===== src/rtl/seg_scan_driver_pkg.sv =====
// Shared constants for the 4-digit 7-segment scan driver:
// anode patterns (active-low) and segment codes {g,f,e,d,c,b,a}.
package seg_scan_driver_pkg;

   localparam logic [3:0] ANODE_OFF = 4'b1111;
   localparam logic [3:0] ANODE_D0  = 4'b1110;
   localparam logic [3:0] ANODE_D1  = 4'b1101;
   localparam logic [3:0] ANODE_D2  = 4'b1011;
   localparam logic [3:0] ANODE_D3  = 4'b0111;

   localparam logic [6:0] SEG_BLANK = 7'b0000000;
   localparam logic [6:0] SEG_0     = 7'b0111111;
   localparam logic [6:0] SEG_1     = 7'b0000110;
   localparam logic [6:0] SEG_2     = 7'b1011011;
   localparam logic [6:0] SEG_3     = 7'b1001111;
   localparam logic [6:0] SEG_4     = 7'b1100110;
   localparam logic [6:0] SEG_5     = 7'b1101101;
   localparam logic [6:0] SEG_6     = 7'b1111101;
   localparam logic [6:0] SEG_7     = 7'b0000111;
   localparam logic [6:0] SEG_8     = 7'b1111111;
   localparam logic [6:0] SEG_9     = 7'b1101111;

   function automatic logic [3:0] anode_for(input logic [1:0] idx);
      logic [3:0] a;
      unique case (idx)
         2'd0: a = ANODE_D0;
         2'd1: a = ANODE_D1;
         2'd2: a = ANODE_D2;
         2'd3: a = ANODE_D3;
      endcase
      return a;
   endfunction

endpackage


===== src/rtl/seg_scan_driver_bcd_to_seg7.sv =====
// BCD nibble to 7-segment pattern; non-decimal nibbles render blank.
module bcd_to_seg7
   import seg_scan_driver_pkg::*;
(
   input  logic [3:0] nibble,
   output logic [6:0] seg
);

   always_comb begin
      unique case (nibble)
         4'd0:    seg = SEG_0;
         4'd1:    seg = SEG_1;
         4'd2:    seg = SEG_2;
         4'd3:    seg = SEG_3;
         4'd4:    seg = SEG_4;
         4'd5:    seg = SEG_5;
         4'd6:    seg = SEG_6;
         4'd7:    seg = SEG_7;
         4'd8:    seg = SEG_8;
         4'd9:    seg = SEG_9;
         default: seg = SEG_BLANK;
      endcase
   end

endmodule


===== src/rtl/seg_scan_driver.sv =====
// Time-multiplexed 4-digit 7-segment driver with a double-buffered
// display word, per-digit blink, decimal points and leading-zero blanking.
module seg_scan_driver
   import seg_scan_driver_pkg::*;
#(
   parameter int SCAN_DIV     = 65536,
   parameter int BLINK_FRAMES = 128
) (
   input  logic        clk,
   input  logic        resetn,
   input  logic [15:0] num_in,
   input  logic        load,
   input  logic [3:0]  sel,
   input  logic        blink_en,
   input  logic [3:0]  dp_mask,
   input  logic        blank_lz,
   output logic [3:0]  anode,
   output logic [7:0]  eSeg,
   output logic        load_ack,
   output logic        frame_done
);

   localparam int DW = $clog2(SCAN_DIV);
   localparam int BW = (BLINK_FRAMES > 1) ? $clog2(BLINK_FRAMES) : 1;
   localparam logic [DW-1:0] DIV_LAST   = DW'(SCAN_DIV - 1);
   localparam logic [BW-1:0] BLINK_LAST = BW'(BLINK_FRAMES - 1);

   logic [DW-1:0] div_cnt_q, div_cnt_d;
   logic [1:0]    idx_q, idx_d;
   logic [15:0]   shadow_q, shadow_d;
   logic [15:0]   pend_q, pend_d;
   logic          pend_valid_q, pend_valid_d;
   logic [BW-1:0] blink_cnt_q, blink_cnt_d;
   logic          blink_phase_q, blink_phase_d;
   logic [3:0]    anode_q, anode_d;
   logic [7:0]    eseg_q, eseg_d;

   logic       tick;
   logic       frame_end;
   logic [3:0] digit;
   logic [6:0] seg;
   logic       lz_zero;
   logic       suppress;

   bcd_to_seg7 u_dec (
      .nibble (digit),
      .seg    (seg)
   );

   always_comb begin
      tick      = (div_cnt_q == DIV_LAST);
      frame_end = tick && (idx_q == 2'd3);
      div_cnt_d = tick ? '0 : div_cnt_q + DW'(1);
      idx_d     = tick ? idx_q + 2'd1 : idx_q;

      // A load coinciding with the frame boundary bypasses pend.
      pend_d       = pend_q;
      pend_valid_d = pend_valid_q;
      shadow_d     = shadow_q;
      if (frame_end) begin
         pend_valid_d = 1'b0;
         if (load)
            shadow_d = num_in;
         else if (pend_valid_q)
            shadow_d = pend_q;
      end else if (load) begin
         pend_d       = num_in;
         pend_valid_d = 1'b1;
      end

      blink_cnt_d   = blink_cnt_q;
      blink_phase_d = blink_phase_q;
      if (frame_end) begin
         if (blink_cnt_q == BLINK_LAST) begin
            blink_cnt_d   = '0;
            blink_phase_d = ~blink_phase_q;
         end else begin
            blink_cnt_d = blink_cnt_q + BW'(1);
         end
      end

      digit = shadow_q[{idx_q, 2'b00} +: 4];
      unique case (idx_q)
         2'd3:    lz_zero = (shadow_q[15:12] == 4'd0);
         2'd2:    lz_zero = (shadow_q[15:8] == 8'd0);
         2'd1:    lz_zero = (shadow_q[15:4] == 12'd0);
         default: lz_zero = 1'b0;
      endcase
      suppress = (blank_lz && lz_zero)
               || (blink_en && sel[idx_q] && blink_phase_q);

      anode_d = anode_q;
      eseg_d  = eseg_q;
      if (tick) begin
         anode_d = suppress ? ANODE_OFF : anode_for(idx_q);
         eseg_d  = suppress ? 8'h00 : {dp_mask[idx_q], seg};
      end
   end

   always_ff @(posedge clk or negedge resetn) begin
      if (!resetn) begin
         div_cnt_q     <= '0;
         idx_q         <= 2'd0;
         shadow_q      <= 16'h0000;
         pend_q        <= 16'h0000;
         pend_valid_q  <= 1'b0;
         blink_cnt_q   <= '0;
         blink_phase_q <= 1'b0;
         anode_q       <= ANODE_OFF;
         eseg_q        <= 8'h00;
      end else begin
         div_cnt_q     <= div_cnt_d;
         idx_q         <= idx_d;
         shadow_q      <= shadow_d;
         pend_q        <= pend_d;
         pend_valid_q  <= pend_valid_d;
         blink_cnt_q   <= blink_cnt_d;
         blink_phase_q <= blink_phase_d;
         anode_q       <= anode_d;
         eseg_q        <= eseg_d;
      end
   end

   assign anode      = anode_q;
   assign eSeg       = eseg_q;
   assign frame_done = frame_end;
   assign load_ack   = frame_end && (load || pend_valid_q);

endmodule

===== config.mk =====
export PLATFORM = asap7
export DESIGN_NAME = seg_scan_driver
export DESIGN_NICKNAME = d
export VERILOG_FILES = /design/src/rtl/seg_scan_driver_pkg.sv /design/src/rtl/seg_scan_driver_bcd_to_seg7.sv /design/src/rtl/seg_scan_driver.sv
export SDC_FILE = /design/constraint.sdc
export NUM_CORES = 1
export LEC_CHECK = 0
export BUFFER_PORTS_ARGS = -buffer_cell BUFx2_ASAP7_75t_R
export CAP_MARGIN = 5
export CORE_MARGIN = 3
export CORE_UTILIZATION = 26
export CORNER = TC
export DETAILED_ROUTE_END_ITERATION = 8
export GPL_TIMING_DRIVEN = 0
export HOLD_SLACK_MARGIN = 12.0
export PLACE_DENSITY = 0.51
export SLEW_MARGIN = 20
export SYNTH_ARGS = -nofsm -noshare
export SYNTH_HDL_FRONTEND = slang
export SYNTH_SLANG_ARGS = --single-unit
export TNS_END_PERCENT = 20

===== constraint.sdc =====
# times in ps, capacitances in fF
create_clock -name clk -period 366 [get_ports clk]
set_input_delay 54.9 -clock clk [delete_from_list [all_inputs] [get_ports clk]]
set_output_delay 54.9 -clock clk [all_outputs]
set_load 10 [all_outputs]

# Yosys cells after proc, flatten, opt, wreduce, memory -nomap -nowiden
# Memories as Yosys holds them, arrays and structs flattened.
# Index checks and enable logic that the tools add are counted.
[totals]
memories = 1
in_bits = 29
rom_bits = 112
out_inout_bits = 14
elab_cells = 52
reg_bits = 71
[memory_table]
columns = ["name", "words", "word_bits", "rd", "rd_ports_with_merged_regs", "wr", "line", "source"]
rows = [
  ["(no name shown)", 16, 7, 1, 0, 0, "seg_scan_driver_bcd_to_seg7.sv:10", "unique case (nibble)"],
]
[op_classes]
magnitude_cmp = 1
shift = 1
n_reduce_logical = 16
n_eq_ne = 5
bitwise = 2
mux = 14
addsub = 3
[ops]
columns = ["operator", "count"]
rows = [
  ["$mux 16", 3],
  ["$add 16x1->16 const B", 1],
  ["$eq 16x16->1 const B", 1],
  ["$pmux 4 s4", 1],
  ["$shiftx 16x5->4", 1],
  ["$logic_not 12->1", 1],
  ["$logic_not 8->1", 1],
  ["$mux 8", 1],
  ["$add 7x1->7 const B", 1],
  ["$eq 7x7->1 const B", 1],
  ["$mux 7", 1],
  ["$reduce_and 2->1", 3],
  ["$logic_and 1x1->1", 5],
  ["$bmux 1 s2", 2],
  ["$eq 2x2->1 const B", 2],
  ["$logic_not 4->1", 1],
  ["$mux 1", 4],
  ["$mux 4", 1],
  ["$reduce_bool 2->1", 2],
  ["$lt 2x3->1 const B", 1],
  ["$pmux 1 s3", 1],
  ["$add 2x1->2 const B", 1],
  ["$eq 2x1->1 const B", 1],
  ["$logic_not 2->1", 1],
  ["other kinds (2)", 4],
]

# Longest topological paths before layout
# Gate-level depths: netlist of the first run.
[depth]
ltp_word = 6
depth_mapped = 10
mapped_depth_nobuf = 6

# Cells and area by module
# From an unflattened synthesis of the first run, not the netlist that was laid out.
[hier_totals]
hier_cells = 376
area_unflattened_um2 = 60.113
[modules_own_cells]
columns = ["mod", "seq_area_each_um2", "area_each_um2", "cells_each", "n_inst"]
rows = [
  ["seg_scan_driver", 26.915, 57.868, 352, 1],
  ["bcd_to_seg7", 0.000, 2.245, 24, 1],
]

# Worst setup path after synthesis of the first run
# No wires, ideal clock.
[synth_timing]
path_type = "register to output"
startpoint = "reg div_cnt_q[0]"
endpoint = "out load_ack"
n_path_buf = 3
path_stages_with_launch = 9
arrival_time_ps = 346.8
path_slack_ps = -35.7
t_required_ps = 311.1
path_cell_list = "DFFASRHQNx1 -> OR4x1 -> BUFx6f -> OR5x1 -> OR4x1 -> BUFx6f -> AO21x1 -> BUFx3 -> INVx2"
[synth_via]
elab_chain_cells = 3
[synth_lines]
columns = ["item", "line", "source"]
rows = [
  ["start, declared", "seg_scan_driver.sv:28", "logic [DW-1:0] div_cnt_q, div_cnt_d;"],
  ["start signal, assigned", "seg_scan_driver.sv:112", "div_cnt_q <= div_cnt_d;"],
  ["$eq 16x16->1", "seg_scan_driver.sv:51", "tick = (div_cnt_q == DIV_LAST);"],
  ["$logic_and 1x1->1", "seg_scan_driver.sv:52", "frame_end = tick && (idx_q == 2'd3);"],
  ["$logic_and 1x1->1", "seg_scan_driver.sv:127", "assign load_ack = frame_end && (load || pend_valid_q);"],
  ["end, declared", "seg_scan_driver.sv:19", "output logic load_ack,"],
]
# Every way passes these cells.

# Worst setup path after layout of the first run
[layout_timing]
startpoint = "reg div_cnt_q[7]"
endpoint = "out load_ack"
# The elaborated chain is that of the path after synthesis.

==> impl_metrics.env, run 1 <==
export IMPL_status="finished with violations"
export IMPL_violations="negative setup slack"
export IMPL_critPathBufInv=3
export IMPL_insertion_delay_ps=63
export IMPL_grt_pass1_wl_mm=1.79
export IMPL_final_max_slew_viol_count=0
export IMPL_io_pins=43
export IMPL_hp_start="load"
export IMPL_critPathCaptureType="output port"
export IMPL_drtAntennaViolNets=0
export IMPL_gp_congestion=0.509
export IMPL_cap_violations=0
export IMPL_ir_drop_mv=1.79
export IMPL_viasPerCell=5.94
export IMPL_min_period_ps=411
export IMPL_rsz0062_at_grt="yes"
export IMPL_htreeDepth=3
export IMPL_slew_headroom_pct=76.9
export IMPL_synth_seq_cells=71
export IMPL_postSynthAreaPerCell_um2=0.154
export IMPL_dr_pass1_iters=2
export IMPL_cts_tree="done"
export IMPL_min_period_over_period_pct=112
export IMPL_setup_viol=34
export IMPL_drive_gt1_share_pct=38.4
export IMPL_worst_ep_arrival_time_ps=356
export IMPL_max_stage_delay_ps=65
export IMPL_syn_inst=342
export IMPL_synthFlopType="DFFASRHQNx1"
export IMPL_finalClockSkew_ps=3.53
export IMPL_die_height_um=20.2
export IMPL_yosysSeqAreaShare_pct=51.0
export IMPL_pre_cts_slack_ps=-71.2
export IMPL_ys_async_sr_fraction_pct=100
export IMPL_rr_startpoint="div_cnt_q[7]$_DFF_PN0_"
export IMPL_cts_made_buffers=9
export IMPL_coreArea_um2=196
export IMPL_numPortBuffers=41
export IMPL_cts_sinks=71
export IMPL_dp_cells=557
export IMPL_synth_area_top_cells="DFFASRHQNx1 51%, NOR2x1 6.6%, AO21x1 6.3%"
export IMPL_clk_path_buf_depth=2
export IMPL_die_area_um2=410
export IMPL_grt_usage_pct=3.44
export IMPL_hold_violations=0
export IMPL_worst_slack_ps=-44.8
export IMPL_areaGrowthSynthToFinish_pct=31.8
export IMPL_synth_top_area_share_pct=51.0
export IMPL_dr_total_vias=3666
export IMPL_fp_row_count=51
export IMPL_grt_start_max_net_pins=36
export IMPL_hpwl_um=837
export IMPL_min_path_type="in -> reg"
export IMPL_synth_warnings=1
export IMPL_critPathTopFamily="simple AND/OR/NAND/NOR gates"
export IMPL_worstMarginPinSlew_ps=73.8
export IMPL_first_iter_violations=92
export IMPL_crit_type="reg -> out"
export IMPL_max_freq_mhz=2430
export IMPL_routed_wl_mm=1.15
export IMPL_synth_distinct_cells=31
export IMPL_clkTransAtPathRegs_ps=21
export IMPL_p_leak_nw=56.7
export IMPL_critPathLaunch="div_cnt_q[7]$_DFF_PN0_"
export IMPL_insertedDiodeCount=0
export IMPL_critical_path_cell_chain="OR4x1, OR5x1, OR4x1, AO21x1, BUFx6f, INVx8, BUFx12f"
export IMPL_critPathLaunchType="flop"
export IMPL_required_ps=311
export IMPL_path_max_fanout=3
export IMPL_synth_area_leader_cell="DFFASRHQNx1"
export IMPL_synth_area_um2=52.8
export IMPL_fin_nets=539
export IMPL_worst_path_most_repeated_cell="OR4x1"
export IMPL_remaining_drc_errors=0
export IMPL_wire_per_inst_um=1.86
export IMPL_initial_core_util_pct=27.0
export IMPL_power_density_nw_per_um2=6100
export IMPL_grt_pass1_vias=3303
export IMPL_grt_ovfl_total=0
export IMPL_cts_root_buf="BUFx4"
export IMPL_slowest_stage="DFFASRHQNx1"
export IMPL_die_width_um=20.2
export IMPL_finalNonFillerCells=617
cells in the final DEF (no fill, tap or decap), types with 2 or more instances in the layout:
cell type    count
OR4x1            8
BUFx6f           5
OAI22x1          5
OA211x2          9
BUFx8            2
AO21x1          38
BUFx4            9
AND5x1           3
XNOR2x2          5
OR2x2           13
INVx1           24
BUFx12f          5
OA21x2          22
AND2x2           9
BUFx10           4
AND4x1           3
DFFASRHQNx1     71
AOI21x1          6
BUFx3           25
BUFx2           68
XOR2x2          14
OAI21x1          7
BUFx16f          2
NOR2x1          39
OR3x1           15
TIEHIx1         71
NAND2x1         19
AND3x1           2
final cells by class:
cell class / instances / area (µm²)
clock buffers: 16 / 2.16
well taps: 102 / 2.97
inverters: 26 / 1.28
multi-input cells: 227 / 23.3
flip-flops and latches: 71 / 26.9
repair buffers: 89 / 8.12
plain buffers: 15 / 1.63
tie cells: 71 / 3.11
fillers: 940 / 126
stage by stage:
stage	utilization (%)	TNS (ps)	hold slack, ps	cell area [µm²]	power, mW
final	35.5	-400	27.2	69.5	0.424
after CTS	35.0	-766	23.8	68.5	0.429
after floorplan	-	-421	28.2	56.0	0.219
after global placement	31.7	-1289	57.0	61.9	0.233
after detailed placement	32.0	-1366	49.4	62.6	0.235
after global routing	35.5	-776	23.9	69.5	0.441
cells in the mapped netlist, drive strengths merged, types with 9 or more instances:
cell,n
DFFASRHQN,71
NOR2,40
AO21,38
INV,26
OA21,22
NAND2,20
BUF,17
OR3,15
XOR2,14
OR2,13
AND2,10
OA211,9
worst register-to-register path, stage delays in order (launching register included):
cell and delay [ps]:
DFFASRHQNx1 65, OR4x1 48, OR5x1 56, OR4x1 48, BUFx3 29, BUFx6f 21, OR3x1 36, OR3x1 36
XOR2x2 35
routing by layer:
metal  routed length [µm]  global-route usage (%)  up-vias  part of all wire [%]
M6                      0                       0        0                     0
M7                      0                       0        -                     0
M5                     35                    1.01        0                   3.0
M4                    116                    2.04       18                    10
M2                    512                    8.34     2086                    45
M3                    486                    5.60      151                    42
M1                      -                       -     1411                     -
registers in the layout, indices dropped and copies added (netlist names):
name and flops:
anode 4, blink_cnt_q 7, blink_phase_q 1, div_cnt_q 16
eSeg 8, idx_q 2, pend_q 16, pend_valid_q 1
shadow_q 16
cells by family (layout without fill, tap and decap cells):
| logic type | after synthesis | after routing | synth area share (%) |
|---|---|---|---|
| AOI/OAI and AO/OA | 91 | 91 | 17.9 |
| xor gates and xnor gates | 20 | 20 | 6.11 |
| buffers and inverters | 43 | 146 | 5.00 |
| DFF | 71 | 71 | 51.0 |
| other | 1 | 71 | 0.0829 |
| and+or+nand+nor | 116 | 116 | 19.9 |
timing repair:
item,CTS,global route
cloned,1,0
pin swaps,7,10
hold buffers,19,0
endpoints found under the hold margin,52,0
setup endpoints to repair,44,43
setup buffers,16,10
resized for setup,24,8
report_power, final:
group | internal [mW] | switching [mW]
clock network | 0.110 | 0.0787
logic | 0.0286 | 0.0297
registers | 0.170 | 0.00709
final timing paths:
path                            slack (ps)                         end  cells after the start
worst max register to register         -22  blink_cnt_q[6]$_DFFE_PN0P_                      8
worst min register to register          57         eSeg[5]$_DFFE_PN0P_                      1
max in group asynchronous              274      pend_q[13]$_DFFE_PN0P_                      5
worst max-delay path                   -45                    load_ack                      7
min in group asynchronous               30      div_cnt_q[7]$_DFF_PN0_                      4
worst min-delay path                    27    pend_valid_q$_DFFE_PN0P_                      3
(Power assumes the default switching activity.)
==> inputs of run 2 (changes only) <==
- clock period: 366 -> 351 ps (I/O delays scaled with it)
==> run 2 against run 1 <==
- sequential power grew 5%
- die area is the same
- highest routed layer unchanged
- routed wire length is essentially flat
- hold slack lost 2.3 ps
- critical path type unchanged
- clock skew grew 0.097 ps
- critical endpoint unchanged
- critical path depth is the same
- largest cell class unchanged
- utilization grew 0.089 points
- first-iteration DRC count grew 18%
- global-route usage is the same
- largest power group unchanged
- the flow still finishes with violations (negative setup slack)
- combinational power grew 4.3%
- count of clock-buffer cells in the layout is the same
- final cell count is the same
==> impl_metrics.env, run 2 (synthesis results as in run 1) <==
export IMPL_hold_path_depth=3
export IMPL_drive_gt1_share_pct=38.6
export IMPL_worst_slack_ps=-58.3
export IMPL_clkTransAtPathRegs_ps=21
export IMPL_cts_root_buf="BUFx4"
export IMPL_cts_sinks=71
export IMPL_setup_tns_ps=-963
export IMPL_die_height_um=20.2
export IMPL_hp_start="load"
export IMPL_worstMarginPinSlew_ps=76.2
export IMPL_slew_headroom_pct=76.2
export IMPL_numPortBuffers=41
export IMPL_violations="negative setup slack"
export IMPL_finalClockSkew_ps=3.63
export IMPL_path_max_fanout=3
export IMPL_clk_path_buf_depth=2
export IMPL_gp_congestion=0.509
export IMPL_remaining_drc_errors=0
export IMPL_htreeDepth=3
export IMPL_wire_per_inst_um=1.86
export IMPL_required_ps=298
export IMPL_final_cell_mix="71 x DFFASRHQNx1, 71 x TIEHIx1, 68 x BUFx2"
export IMPL_min_path_type="in -> reg"
export IMPL_crit_type="reg -> out"
export IMPL_rsz0062_at_grt="yes"
export IMPL_min_period_ps=409
export IMPL_drtAntennaViolNets=0
export IMPL_initial_core_util_pct=27.0
export IMPL_min_period_over_period_pct=117
export IMPL_rr_startpoint="div_cnt_q[7]$_DFF_PN0_"
export IMPL_die_width_um=20.2
export IMPL_cap_violations=0
export IMPL_critPathCaptureType="output port"
export IMPL_nFillCells=940
export IMPL_final_max_slew_viol_count=0
export IMPL_r2r_end="blink_cnt_q[6]$_DFFE_PN0P_"
export IMPL_power_mw=0.442
export IMPL_io_pins=43
export IMPL_max_freq_mhz=2440
export IMPL_cts_tree="done"
export IMPL_fin_nets=539
export IMPL_routed_wl_mm=1.15
export IMPL_fp_row_count=51
export IMPL_ir_drop_mv=1.87
export IMPL_worst_ep_arrival_time_ps=357
export IMPL_status="finished with violations"
export IMPL_viasPerCell=5.90
export IMPL_reg2reg_depth=8
export IMPL_worstHoldEndpoint="pend_valid_q$_DFFE_PN0P_"
export IMPL_p_leak_nw=57.2
export IMPL_dr_pass1_iters=2
export IMPL_insertion_delay_ps=63
export IMPL_coreArea_um2=196
export IMPL_grt_pass1_wl_mm=1.79
export IMPL_grt_ovfl_total=0
export IMPL_final_util_pct=35.6
export IMPL_areaGrowthSynthToFinish_pct=32.1
export IMPL_hold_violations=0
export IMPL_insertedDiodeCount=0
export IMPL_grt_pass1_vias=3305
export IMPL_setup_viol=39
export IMPL_cts_made_buffers=9
export IMPL_critPathLaunchType="flop"
export IMPL_hpwl_um=837
export IMPL_dr_total_vias=3640
export IMPL_power_density_nw_per_um2=6350
export IMPL_first_iter_violations=109
export IMPL_reg_top3="div_cnt_q: 16 flops, pend_q: 16 flops, shadow_q: 16 flops"
export IMPL_r2r_slack_ps=-37
export IMPL_grt_usage_pct=3.44
export IMPL_die_area_um2=410
export IMPL_grt_start_max_net_pins=36
[run 2: cell types whose count changed in the layout (fill, tap and decap cells not counted)]
cell | previous run | this run
NAND2x1 | 19 | 18
BUFx3 | 25 | 23
NAND2x2 | 1 | 2
BUFx6f | 5 | 7
[run 2: how the worst max path moves through the flow]
stage | start | to
after floorplan | div_cnt_q[0]$_DFF_PN0_ | blink_cnt_q[6]$_DFFE_PN0P_
after global placement | div_cnt_q[0]$_DFF_PN0_ | load_ack
after detailed placement | div_cnt_q[0]$_DFF_PN0_ | load_ack
after CTS | div_cnt_q[2]$_DFF_PN0_ | load_ack
after global routing | div_cnt_q[7]$_DFF_PN0_ | load_ack
final | div_cnt_q[7]$_DFF_PN0_ | load_ack
[run 2: repair_timing]
action                     CTS  global route
cloned                       1             0
setup endpoints to repair   51            48
gates resized for setup     26            11
pin swaps                    7            16
setup buffers               16            10
hold buffers                19             0
hold endpoints to repair    52             0
[run 2: through the flow]
stage          setup WS [ps]  cells  cell area [µm²]  hold slack [ps]
2_1_floorplan          -42.9    412             56.0             26.0
3_3_place_gp           -81.6    555             61.9             57.0
3_5_place_dp           -84.0    557             62.6             47.1
4_1_cts                -86.8    609             68.6             21.5
5_1_grt                -72.5    617             69.7             21.6
6_report               -58.3    617             69.7             24.9
[run 2: layer usage]
metal | vias to the layer above | wire length [µm] | track usage [%]
M6 | 0 | 0 | 0
M2 | 2058 | 512 | 8.34
M4 | 18 | 115 | 2.04
M3 | 153 | 485 | 5.60
M1 | 1411 | - | -
M5 | 0 | 35 | 1.01
M7 | - | 0 | 0
[run 2: area by class of cell]
type	instances	area (µm²)	area share, %
plain buffers	15	1.69	2.43
clock buffers	16	2.16	3.10
inverters	26	1.28	1.84
multi-input cells	227	23.4	33.6
flip-flops and latches	71	26.9	38.6
well taps	102	2.97	4.27
tie cells	71	3.11	4.46
repair buffers	89	8.18	11.7
[run 2: critical path, stage by stage, from the launching register on]
cell and delay, ps:
DFFASRHQNx1 65, OR4x1 48, OR5x1 56, OR4x1 48, AO21x1 29, BUFx6f 21
INVx8 8, BUFx12f 17
[run 2: where the power goes]
group / leakage (nW) / total (mW) / switching (mW) / internal [mW]
Combinational: 42.4 / 0.0608 / 0.0309 / 0.0299
Clock: 2.85 / 0.197 / 0.0819 / 0.115
Sequential: 12.0 / 0.185 / 0.00748 / 0.177
==> inputs of run 3 (changes only) <==
- ABC_AREA: not set -> 1
- CTS_BUF_LIST: not set -> BUFx16f_ASAP7_75t_R
- GPL_TIMING_DRIVEN: 0 -> not set
==> run 3 against run 2 <==
- setup slack improved by 73 ps
- the flow now finishes without violations
- synthesized cell count up 31%
- final cell count is 13% higher
- clock skew rose by 0.39 ps
- non-clock buffer count shrank 38
- first-iteration DRC count down 44%
- utilization down 3.3 points
==> impl_metrics.env, run 3 <==
export IMPL_status="complete, no violations"
export IMPL_required_ps=298
export IMPL_finalClockSkew_ps=4.02
export IMPL_synth_area_leader_cell="DFFASRHQNx1"
export IMPL_cap_violations=0
export IMPL_critPathTopFamily="simple AND/OR/NAND/NOR gates"
export IMPL_hold_violations=0
export IMPL_grt_ovfl_total=0
export IMPL_insertedDiodeCount=0
export IMPL_areaGrowthSynthToFinish_pct=21.2
export IMPL_fp_row_count=57
export IMPL_synth_distinct_cells=31
export IMPL_cts_root_buf="BUFx16f"
export IMPL_rsz0062_at_grt="no"
export IMPL_dpl_cell_area_um2=73.4
export IMPL_yosys_top_cells_count="71 x DFFASRHQNx1, 68 x INVx1, 66 x NAND2x1"
export IMPL_critPathBufInv=1
export IMPL_finalNonFillerCells=697
export IMPL_grt_pass1_wl_mm=2.03
export IMPL_wire_per_inst_um=1.78
export IMPL_ys_async_sr_fraction_pct=100
export IMPL_htreeDepth=3
export IMPL_synthFlopType="DFFASRHQNx1"
export IMPL_power_density_nw_per_um2=6490
export IMPL_synth_most_common_cell="DFFASRHQNx1"
export IMPL_die_width_um=21.7
export IMPL_synth_seq_cells=71
export IMPL_gp_congestion=0.522
export IMPL_synth_area_um2=64.3
export IMPL_min_period_ps=336
export IMPL_critical_path_cell_chain="NOR2x2, NAND3x2, NOR2x2, NAND3x2, NOR2x2, NAND2x2, NOR2x2, BUFx6f"
export IMPL_insertion_delay_ps=48
export IMPL_worst_path_stages=8
export IMPL_clk_path_buf_depth=2
export IMPL_worstMarginPinSlew_ps=187
export IMPL_die_area_um2=472
export IMPL_synth_top_area_share_pct=41.8
export IMPL_initial_core_util_pct=26.7
export IMPL_coreArea_um2=241
export IMPL_max_freq_mhz=2980
export IMPL_ir_drop_mv=3.24
export IMPL_power_mw=0.506
export IMPL_p_leak_nw=60.3
export IMPL_drive_gt1_share_pct=25.4
export IMPL_min_period_over_period_pct=95.7
export IMPL_hpwl_um=953
export IMPL_path_max_fanout=3
export IMPL_grt_pass1_vias=3845
export IMPL_reg_top3="div_cnt_q: 16 flops, pend_q: 16 flops, shadow_q: 16 flops"
export IMPL_dp_cells=668
export IMPL_whs_ps=26.4
export IMPL_pre_cts_slack_ps=1.30
export IMPL_final_util_pct=32.3
export IMPL_first_iter_violations=61
export IMPL_syn_inst=448
export IMPL_final_cell_mix="71 x DFFASRHQNx1, 71 x TIEHIx1, 69 x INVx1"
export IMPL_routed_wl_mm=1.24
export IMPL_worst_path_most_repeated_cell="NOR2x2"
export IMPL_numPortBuffers=42
export IMPL_dr_total_vias=3933
export IMPL_die_height_um=21.7
export IMPL_setup_tns_ps=0
export IMPL_io_pins=43
export IMPL_slowest_stage="DFFASRHQNx1"
export IMPL_final_max_slew_viol_count=0
export IMPL_critPathCaptureType="output port"
export IMPL_synth_warnings=1
export IMPL_drtAntennaViolNets=0
export IMPL_remaining_drc_errors=0
export IMPL_cts_made_buffers=9
export IMPL_m4WireLength_um=105
export IMPL_yosysSeqAreaShare_pct=41.8
export IMPL_m3RoutedLength_um=563
export IMPL_reg2reg_depth=9
export IMPL_cts_sinks=71
export IMPL_wl_m2_um=529
export IMPL_postLayoutCellArea_um2=78.0
export IMPL_max_stage_delay_ps=66
export IMPL_grt_start_max_net_pins=39
export IMPL_postSynthAreaPerCell_um2=0.144
export IMPL_worst_slack_ps=15.1
export IMPL_cts_tree="done"
export IMPL_hold_path_depth=3
export IMPL_crit_type="reg -> out"
export IMPL_synth_area_top_cells="DFFASRHQNx1 42%, NAND2x1 9.0%, OAI21x1 8.5%"
export IMPL_viasPerCell=5.64
export IMPL_critPathLaunchType="flop"
export IMPL_grt_usage_pct=3.30
export IMPL_min_path_type="in -> reg"
export IMPL_clkTransAtPathRegs_ps=12
export IMPL_dr_pass1_iters=4
export IMPL_slew_headroom_pct=41.6
export IMPL_fin_nets=607
export IMPL_setup_viol=0
export IMPL_worst_ep_arrival_time_ps=283
## run 3: cell count changes after synthesis, sizes merged, moves of 16 or more
| cell | previous run | this run |
|---|---|---|
| AO21 | 38 | 21 |
| INV | 26 | 72 |
| NAND2 | 20 | 87 |
| NAND3 | 0 | 22 |
| OA21 | 22 | 6 |
| OAI21 | 7 | 47 |
## run 3: report_power, final
part / leakage, nW / internal [mW] / total, mW / switching [mW]
sequential: 11.4 / 0.162 / 0.166 / 0.00346
clock: 5.09 / 0.182 / 0.292 / 0.110
combinational: 43.9 / 0.0168 / 0.0489 / 0.0321
total: 60.3 / 0.361 / 0.506 / 0.145
## run 3: cell type report
type	instances	area (µm²)
tie	71	3.11
tap	114	3.32
clock buffer	9	2.89
timing repair buffer	66	5.48
multi-input combinational	287	32.5
clock inverter	7	0.481
fill	1128	163
sequential	71	26.9
inverter	72	3.24
## run 3: logic make-up (layout without fill, tap and decap cells)
kind of cell           after synthesis  in the layout  synth area share [%]
AND/OR/NAND/NOR                    172            172                  28.8
AO/OA/AOI/OAI                       97             97                  17.2
buffers and inverters               89            154                  7.62
flip-flops                          71             71                  41.8
XOR/XNOR                            18             18                  4.49
other                                1             71                0.0680
## run 3: worst register-to-register path: stages, from the launching register on
cell and delay [ps]:
DFFASRHQNx1 66, NOR2x2 23, NAND3x2 26, NOR2x2 19, NAND3x2 19, BUFx3 24, NOR3x1 16, BUFx6f 36
NAND3x1 68, NAND2x1 13
## run 3: path summary, 6_finish.rpt
path / end / startpoint / slack [ps]
setup / recovery: load_ack / div_cnt_q[0]$_DFF_PN0_ / 15
hold / removal: pend_q[3]$_DFFE_PN0P_ / num_in[3] / 26
setup reg to reg: shadow_q[15]$_DFFE_PN0P_ / div_cnt_q[0]$_DFF_PN0_ / 33
hold reg to reg: eSeg[7]$_DFFE_PN0P_ / eSeg[7]$_DFFE_PN0P_ / 59
max in group asynchronous: pend_q[12]$_DFFE_PN0P_ / resetn / 208
min in group asynchronous: idx_q[0]$_DFFE_PN0P_ / resetn / 34
## run 3: timing repair
item | CTS | global route
hold buffers | 0 | 0
hold endpoints to repair | 0 | 0
setup buffers | 5 | 8
gates resized for setup | 3 | 1
pin swaps | 3 | 5
setup endpoints to repair | 2 | 2
## run 3: metal layers
metal  track usage [%]  vias up  share of wire [%]
M7                   0        -                  0
M6                   0        0                  0
M5                1.20        0                3.7
M4                1.71       25                8.4
M3                5.79      115                 45
M2                7.52     2208                 43
M1                   -     1585                  -
